--- src/rtl/mux_nx_reg.sv ---
// Registered N-channel, W-bit selector with latched manual select and auto-scan.
// Define MUX_HOLD_EN to add a hold input that freezes the datapath, select and dwell count.
module mux_nx_reg #(
  parameter int unsigned WIDTH    = 8,
  parameter int unsigned CHANNELS = 8,
  parameter int unsigned SEL_W    = 3,
  parameter int unsigned DWELL    = 4
) (
  input  logic                      clk,
  input  logic                      rst,
`ifdef MUX_HOLD_EN
  input  logic                      hold,
`endif
  input  logic [CHANNELS*WIDTH-1:0] in_bus,
  input  logic [SEL_W-1:0]          sel,
  input  logic                      load,
  input  logic                      mode,
  output logic [WIDTH-1:0]          out_data,
  output logic                      out_valid,
  output logic [SEL_W-1:0]          cur_sel,
  output logic                      sel_err,
  output logic                      scan_wrap
);

  localparam int unsigned CNT_W = (DWELL > 1) ? $clog2(DWELL) : 1;
  localparam logic [CNT_W-1:0] CNT_LAST  = CNT_W'(DWELL - 1);
  localparam logic [SEL_W-1:0] SEL_LAST  = SEL_W'(CHANNELS - 1);
  // One extra bit so CHANNELS == 2**SEL_W is representable.
  localparam logic [SEL_W:0]   SEL_LIMIT = (SEL_W + 1)'(CHANNELS);

  typedef enum logic [1:0] {IDLE, MANUAL, SCAN} state_t;

  state_t           state, state_nxt;
  logic [CNT_W-1:0] cnt, cnt_nxt;
  logic [SEL_W-1:0] sel_nxt;
  logic [WIDTH-1:0] data_nxt;
  logic             valid_nxt, err_nxt, wrap_nxt;
  logic             frz;

`ifdef MUX_HOLD_EN
  assign frz = hold;
`else
  assign frz = 1'b0;
`endif

  // State register and all registered outputs.
  always_ff @(posedge clk or posedge rst) begin
    if (rst) begin
      state     <= IDLE;
      cnt       <= '0;
      cur_sel   <= '0;
      out_data  <= '0;
      out_valid <= 1'b0;
      sel_err   <= 1'b0;
      scan_wrap <= 1'b0;
    end else begin
      state     <= state_nxt;
      cnt       <= cnt_nxt;
      cur_sel   <= sel_nxt;
      out_data  <= data_nxt;
      out_valid <= valid_nxt;
      sel_err   <= err_nxt;
      scan_wrap <= wrap_nxt;
    end
  end

  // Next-state, select, dwell and output logic.
  always_comb begin
    state_nxt = state;
    cnt_nxt   = cnt;
    sel_nxt   = cur_sel;
    data_nxt  = out_data;
    valid_nxt = out_valid;
    err_nxt   = 1'b0;
    wrap_nxt  = 1'b0;

    unique case (state)
      IDLE:    state_nxt = mode ? SCAN : MANUAL;
      MANUAL:  state_nxt = mode ? SCAN : MANUAL;
      SCAN:    state_nxt = mode ? SCAN : MANUAL;
      default: state_nxt = IDLE;
    endcase

    if (!frz) begin
      data_nxt = in_bus[cur_sel*WIDTH +: WIDTH];
      // Counter is cleared on any edge that is not a scan step, covering entry and exit.
      cnt_nxt  = '0;
      if (state == MANUAL && !mode && load) begin
        if ({1'b0, sel} >= SEL_LIMIT) err_nxt = 1'b1;
        else                          sel_nxt = sel;
      end else if (state == SCAN && mode) begin
        if (cnt == CNT_LAST) begin
          wrap_nxt = (cur_sel == SEL_LAST);
          sel_nxt  = (cur_sel == SEL_LAST) ? '0 : cur_sel + 1'b1;
        end else begin
          cnt_nxt = cnt + 1'b1;
        end
      end
      // Data lags cur_sel by one edge, so a select change costs one invalid cycle.
      valid_nxt = (state != IDLE) && (sel_nxt == cur_sel);
    end
  end

endmodule

--- config.mk ---
export PLATFORM = asap7
export DESIGN_NAME = mux_nx_reg
export DESIGN_NICKNAME = d
export VERILOG_FILES = /design/src/rtl/mux_nx_reg.sv
export SDC_FILE = /design/constraint.sdc
export NUM_CORES = 1
export LEC_CHECK = 0
export ABC_CLOCK_PERIOD_IN_PS = 320
export BUFFER_PORTS_ARGS = -buffer_cell BUFx2_ASAP7_75t_R
export CAP_MARGIN = 20
export CORE_MARGIN = 1
export CORE_UTILIZATION = 43
export CORNER = WC
export CTS_BUF_LIST = BUFx16f_ASAP7_75t_R
export DETAILED_ROUTE_END_ITERATION = 7
export PLACE_DENSITY = 0.85
export SLEW_MARGIN = 30
export SYNTH_ARGS = -nofsm -noshare
export SYNTH_HDL_FRONTEND = slang
export SYNTH_SLANG_ARGS = --single-unit
--- constraint.sdc ---
# times in ps, capacitances in fF
create_clock -name clk -period 320 [get_ports clk]
set_input_delay 32 -clock clk [delete_from_list [all_inputs] [get_ports clk]]
set_output_delay 32 -clock clk [all_outputs]
set_load 1 [all_outputs]
# --- Yosys cells after proc, flatten, opt, wreduce, memory -nomap -nowiden ---
# Index checks and enable logic that the tools add are counted.
op_classes:
  reduce_logical: 8
  n_shift: 1
  add_sub_neg: 2
  eq_ne: 5
  muxes: 12
ops:
  columns: ["op", "count"]
  rows:
  - ["$shiftx 64x7->8", 1]
  - ["$mux 3", 4]
  - ["$mux 2", 5]
  - ["$eq 2x2->1 const B", 2]
  - ["$logic_and 1x1->1", 4]
  - ["$add 3x1->3 const B", 1]
  - ["$eq 3x3->1", 1]
  - ["$eq 3x3->1 const B", 1]
  - ["$mux 1", 3]
  - ["$reduce_or 3->1", 1]
  - ["$add 2x1->2 const B", 1]
  - ["$eq 2x1->1 const B", 1]
  - ["$logic_not 2->1", 1]
  - ["$reduce_bool 2->1", 1]
  - ["$logic_not 1->1", 1]
word_totals:
  out_inout_bits: 14
  word_cells: 34
  reg_bits: 17
  in_bits: 71

# --- Logic depth before layout (Yosys ltp) ---
# Gate-level depths: netlist of run 1.
depth:
  ltp_word: 7
  depth_mapped: 6
  mapped_depth_nobuf: 4

# --- Worst setup path before layout of run 1 ---
# Ideal clock, no wire load.
synth_path:
  kind: "register to register"
  from: "register cur_sel[1]"
  to: "register cur_sel[2]"
  setup_ps: 33.9
  path_stages_with_launch: 6
  arrival_time_ps: 311.0
  slack_ps: -25.0
  n_path_buf: 1
  required_time_ps: 286.1
  cell_sequence: "DFFASRHQNx1 BUFx6f OR4x1 OR4x1 XNOR2x1 AO21x2"
synth_between:
  elab_chain_cells: 5
  word_cells_on_any_way: 6
synth_lines:
  columns: ["element", "line_no", "rtl"]
  rows:
  - ["start: declaration", "20", "output logic [SEL_W-1:0] cur_sel,"]
  - ["start signal: assignment", "59", "cur_sel <= sel_nxt;"]
  - ["$add 3x1->3 / $eq 3x3->1 (equally long branches)", "94", "sel_nxt = (cur_sel == SEL_LAST) ? '0 : cur_sel + 1'b1;"]
  - ["$mux 3 *", "94", null]
  - ["$mux 3 *", "92", "if (cnt == CNT_LAST) begin"]
  - ["$mux 3 *", "91", "end else if (state == SCAN && mode) begin"]
  - ["$mux 3 *", "88", "if (state == MANUAL && !mode && load) begin"]
  - ["named net sel_nxt[2]", "35", "logic [SEL_W-1:0] sel_nxt;"]
# Mark *: on every way through the listed nets, which the timed path passes. The rest lies on a longest branch.

# --- Final worst setup path of run 1 ---
# Same ends and word-level chain as after synthesis.

==> results of run 1 <==
==> per-stage QoR <==
step	std cells	setup TNS (ps)
after floorplan	180	-88.9
after global placement	317	-166
after detailed placement	317	-208
after CTS	331	-104
after global routing	331	-269
final	331	-189
==> state kept, by name, indices dropped and copies added (netlist names) <==
signal,count
scan_wrap,1
state,2
out_data,8
out_valid,1
cur_sel,3
cnt,2
==> power breakdown <==
part | switching, mW | total, mW | leakage (nW) | internal, mW
clock network | 0.0193 | 0.0706 | 21.9 | 0.0512
logic | 0.0625 | 0.159 | 273 | 0.0965
registers | 0.00524 | 0.0660 | 39.3 | 0.0607
total | 0.0870 | 0.296 | 334 | 0.208
==> layer usage <==
metal / GRT usage (%) / vias to the layer above / share of wire (%)
M1: - / 778 / -
M2: 16.5 / 956 / 32
M3: 15.7 / 169 / 43
M4: 4.20 / 53 / 14
M5: 5.16 / 0 / 11
M6: 0 / 0 / 0
M7: 0 / - / 0
==> repair_timing <==
action                     4_1_cts  5_1_grt
gates cloned                     4        0
setup endpoints to repair       15       14
gates resized for setup         15        1
setup buffers                    6        0
hold buffers                     0        0
pin swaps                        1        0
==> final timing paths <==
kind / start / endpoint / slack (ps) / cells past startpoint
max: cur_sel[1] / cur_sel[2] / -19 / 5
min: rst / out_data[4] / 10 / 2
max reg2reg: cur_sel[1] / cur_sel[2] / -19 / 5
min reg2reg: cur_sel[2] / scan_wrap / 127 / 2
max in group asynchronous: rst / out_data[1] / 284 / 2
min in group clk: mode / state[1] / 20 / 2
==> layout make-up <==
cell class | instances | area share, %
multi-input cells | 115 | 39.6
repair buffers | 109 | 27.0
flip-flops and latches | 17 | 20.4
well taps | 50 | 4.62
clock buffers | 3 | 3.05
inverters | 18 | 2.68
tie cells | 18 | 2.50
clock inverters | 1 | 0.185
==> worst max-delay path, stage by stage (launching register included) <==
cell and delay [ps]:
DFFASRHQNx1 93, BUFx3 43, OR4x1 52, OR4x1 65
XNOR2x1 23, AO21x2 32
==> cells by family after synthesis <==
logic type,after synthesis
compound gates,64
xor+xnor,6
buf+inv,30
flops,17
other cells,2
simple gates,45
==> cell usage in the layout (no fill, tap or decap) <==
cell type     n
TIELOx1       1
XNOR2x2       4
AND4x2        1
OR2x2         8
NOR2x1        2
DFFASRHQNx1  17
INVx1        15
BUFx4f        2
BUFx3         8
XNOR2x1       1
OR3x1         1
BUFx6f        5
TIEHIx1      17
BUFx16f       3
BUFx2        94
OA211x2      16
INVx2         3
AOI21x1       1
OR4x1         3
AND4x1        3
AND2x2       27
AO31x2        1
OA21x2        2
AO211x2       8
INVx3         1
AO21x1       35
XOR2x2        1
AO21x2        1
==> metrics.txt, run 1 <==
Worst EP arrival 359 ps; post-synth top area share 31.0%; Starting Density 44.5%; WL M4 between 70 and 80 um; CP Capture Type flop; Fin. Hold Viols 0; Nets 353; Hold Worst Slack 9.92 ps; GRT Util Overall 8.41%; flops & latches, synth 17; Port Buffers between 80 and 90; final WL 524 um; Die ar. 80.1 um2; CTS sink count 17; first-pass GRT wire length 861 um; Clock Path Buffers 2; Area after DPL about 29 um2; post-DR wirelength/cell 1.58 um; outcome finished with violations; Seq/Total Area, Yosys a little under a third; vias per cell 5.91; top-count cell post-synth AO21x1; fin crit period 339 ps; Yosys top cell by area DFFASRHQNx1; VDD IR max between 3 and 4 mV; htree depth 1; simple-gate portion of the synthesized area between 10% and 20%; post-synthesis compound-gate area fraction 35.9%; Layout Skew 2.55 ps; largest family of logic cells by synthesized area compound AO/OA/AOI/OAI gates; Filler cells 232; top post-synthesis cells by area DFFASRHQNx1 (31%), AO21x1 (15%), AND2x2 (11%); syn avg cell area 0.127 um2; leading cell types by count after synthesis AO21x1 (35), AND2x2 (27), DFFASRHQNx1 (17), INVx1 (16), OA211x2 (16); Core Box Area 46.7 um2; vias in the first global route 2003; Root Buffer BUFx16f; wire length on M2 167 um; Die Ht between 8 and 9 um; global route total overflow 0; CP required between 300 and 400 ps; Fmax achieved 2.95 GHz; unrepaired setup endpoints after global routing true; Final GP Congestion 0.527; worst hold path class input pin to async pin; die width 8.95 um; post-synth cell types 23; failing checks negative setup slack; XOR/XNOR Fraction of Synth Area 4.71%; DRC Markers 0; P per Cell Area 9380 mW/mm2; CTS clock-pin slew for the worst setup and hold paths 14 ps; CTS tree done; register area between 6 and 7 um2; critical path peak fanout 4; max_cap viols 0; relative slew slack 66.0%; HPWL Detailed ~430 um; synthesized area approximately 21 um2; share of cells above drive strength 1 around 66%; row count 25; Worst Setup Start Kind flop; dpl ws -21.7 ps; final slew viol count 0; Synth Instances between 150 and 200; setup violators final 13; measured slew at the worst slew-check pin 109 ps; initial DRC count 56; Initial DRT Pass Iterations 2; kind of critical path flop to flop; Power, Total 0.296 mW; largest net degree at the start of global routing 18; routed length on M3 223 um; Via Count 1956; Adder-Cell Fraction of Synth Area 0%; I/O Pins 85; share of flip-flops with an asynchronous set or reset 100%; fin crit share 106%; total CTS buffers 3; fin util approximately two thirds; final worst slack -19.4 ps; Routed Antenna Nets 0; Antenna diodes 0; Clk Latency, worst-skew pair 50 ps; Synth warnings 1; ys flop type DFFASRHQNx1; Final Instance Area 31.6 um2; Area growth, synth to finish 52.0%; Leak 334 nW; Multi-input gate area 12.5 um2
No activity file was read; power rests on OpenSTA's default activity.
==> run 2, diff against run 1 <==
--- a/config.mk
+++ b/config.mk
@@ -6,13 +6,13 @@
 export NUM_CORES = 1
 export LEC_CHECK = 0
-export ABC_CLOCK_PERIOD_IN_PS = 320
+export ABC_CLOCK_PERIOD_IN_PS = 360
 export BUFFER_PORTS_ARGS = -buffer_cell BUFx2_ASAP7_75t_R
 export CAP_MARGIN = 20
 export CORE_MARGIN = 1
-export CORE_UTILIZATION = 43
+export CORE_UTILIZATION = 47
 export CORNER = WC
 export CTS_BUF_LIST = BUFx16f_ASAP7_75t_R
 export DETAILED_ROUTE_END_ITERATION = 7
-export PLACE_DENSITY = 0.85
+export PLACE_DENSITY = 0.88
 export SLEW_MARGIN = 30
 export SYNTH_ARGS = -nofsm -noshare
==> constraint.sdc (replaced) <==
# times in ps, capacitances in fF
create_clock -name clk -period 360 [get_ports clk]
set_input_delay 18 -clock clk [delete_from_list [all_inputs] [get_ports clk]]
set_output_delay 18 -clock clk [all_outputs]
set_load 1 [all_outputs]
==> metrics.txt, run 2 (synthesis results as in run 1) <==
outcome finished with violations; failing checks negative hold slack; fin util 70.6% (+3.0 points); Post-CTS Hold Fix Bufs 0 (unchanged); unrepaired setup endpoints after global routing false; CTS sink count 17 (unchanged); vias per cell 5.71 (-3.4%); Fin. Hold Viols 17 (+17); CP required 400 ps (+60 ps); CP max stage delay 114 ps (+21 ps); DRC Markers 0 (unchanged); initial DRC count 44 (-21%); Final GP Congestion 0.525 (-0.40%); Die Ht 8.65 um (-3.4%); Root Buffer BUFx16f; Fin Setup TNS 0 ps (+189 ps); Clock Path Buffers 2 (unchanged); Antenna diodes 0 (unchanged); Nets 341 (-3.4%); measured slew at the worst slew-check pin 111 ps (+2.10 ps); share of cells above drive strength 1 63.6% (-2.3 points); Worst EP arrival 387 ps (+27 ps); Layout Skew 1.84 ps (-0.707 ps); commonest cells after routing, fill and taps aside BUFx2 (93), AO21x1 (35), AND2x2 (27); CTS tree done; CP dominant cell by count AO21x1; HPWL Detailed 415 um (-2.6%); Routed Antenna Nets 0 (unchanged); register area 6.44 um2 (unchanged); row count 24 (-4.0%); CP Capture Type flop; Area growth, synth to finish 45.2%; relative slew slack 65.3% (-0.65 points); Die ar. 74.8 um2 (-6.6%); die width 8.65 um (-3.4%); final WL 479 um (-8.6%); Hold Worst Slack -2.38 ps (-12.3 ps); CP max-delay cell DFFASRHQNx1; Clk Latency, worst-skew pair 49 ps (about the same); Filler cells 232 (unchanged); P per Cell Area 8220 mW/mm2 (-12%); fin crit period 347 ps (+7.41 ps); R2R depth 5 (unchanged); CTS clock-pin slew for the worst setup and hold paths 13 ps (about the same); Port Buffers 83 (unchanged); Worst Setup Start Kind flop; Via Count 1810 (-7.5%); post-DR wirelength/cell 1.51 um (-4.6%); fin crit share 96.3% (-9.7 points); Starting Density 48.6% (+4.1 points); CTS resizes 0 (-15); sequence of cells on the critical path BUFx3, OR2x2, OA211x2, AO21x1, AO21x1; GRT Util Overall 8.04% (-0.38 points); kind of critical path flop to flop; Core Box Area 42.7 um2 (-8.5%); Leak 307 nW (-8.0%); total CTS buffers 3 (unchanged); htree depth 1 (unchanged); I/O Pins 85 (unchanged); vias in the first global route 1752 (-13%); setup violators final 0 (-13); Power, Total 0.248 mW (-16%); VDD IR max 2.63 mV (-19%); Fmax achieved 2.88 GHz (-2.1%); Initial DRT Pass Iterations 4 (+2); Largest regs out_data: 8 flops, cur_sel: 3 flops; Multi-input gate area 12.5 um2 (-0.12%); final slew viol count 0 (unchanged); largest net degree at the start of global routing 19 (+1); max_cap viols 0 (unchanged); critical path peak fanout 16 (+12); worst hold path class input pin to async pin; first-pass GRT wire length 783 um (-9.1%); max reg flops 8 (unchanged); Largest Register out_data; post-CTS setup buffer count 0 (-6); commonest non-fill, non-tap cell in the layout BUFx2; global route total overflow 0 (unchanged)
[run 2: cell count changes in the layout (fill, tap and decap cells not counted)]
| cell | previous run | this run |
|---|---|---|
| BUFx3 | 8 | 2 |
| BUFx6f | 5 | 1 |
| BUFx4f | 2 | 0 |
| AND4x1 | 3 | 4 |
| AND4x2 | 1 | 0 |
| BUFx2 | 94 | 93 |
| BUFx5 | 0 | 1 |
| INVx1 | 15 | 16 |
| INVx3 | 1 | 0 |
[run 2: routing by layer]
layer | vias to the layer above | track usage, % | share of wire (%) | wire [um]
M1 | 753 | - | - | -
M2 | 880 | 17.6 | 36 | 173
M3 | 144 | 13.2 | 40 | 192
M4 | 33 | 4.90 | 15 | 74
M5 | 0 | 4.33 | 8.1 | 39
M6 | 0 | 0 | 0 | 0
M7 | - | 0 | 0 | 0
[run 2: through the flow]
| stage | worst slack [ps] | area, um2 | hold slack (ps) | cells |
|---|---|---|---|---|
| 2_1_floorplan | 15.0 | 21.5 | 20.7 | 180 |
| 3_3_place_gp | 10.9 | 29.1 | 60.2 | 313 |
| 3_5_place_dp | 7.36 | 29.1 | 60.6 | 313 |
| 4_1_cts | 3.55 | 30.1 | 7.24 | 317 |
| 5_1_grt | 4.02 | 30.2 | 3.01 | 317 |
| 6_report | 13.2 | 30.2 | -2.38 | 317 |
[run 2: final cells by class]
cell class	count	share of cell area, %
Multi-Input combinational cell	115	41.3
Tap cell	48	4.64
Timing Repair Buffer	97	23.9
Clock buffer	3	3.19
Inverter	18	2.76
Sequential cell	17	21.4
Tie cell	18	2.61
Clock inverter	1	0.145
[run 2: path summary, 6_finish.rpt]
path,slack [ps],from,to
worst min-delay path,-2,rst,out_data[7]
worst max-delay path,13,cur_sel[1],out_data[4]
worst min register to register,123,state[1],out_valid
worst max register to register,13,cur_sel[1],out_data[4]
min in group clk,8,mode,cnt[1]
max in group asynchronous,338,rst,cur_sel[0]
[run 2: report_power, final]
part	internal, mW	total, mW	switching (mW)
clock	0.0454	0.0619	0.0165
sequential	0.0540	0.0596	0.00561
combinational	0.0755	0.126	0.0505
total	0.175	0.248	0.0726
[run 2: worst max-delay path, delay by kind of cell (launching register included)]
| kind | cells | cell delay (ps) |
|---|---|---|
| buffers and inverters | 1 | 59 |
| and+or+nand+nor | 1 | 41 |
| DFF | 1 | 114 |
| AOI/OAI and AO/OA | 3 | 122 |
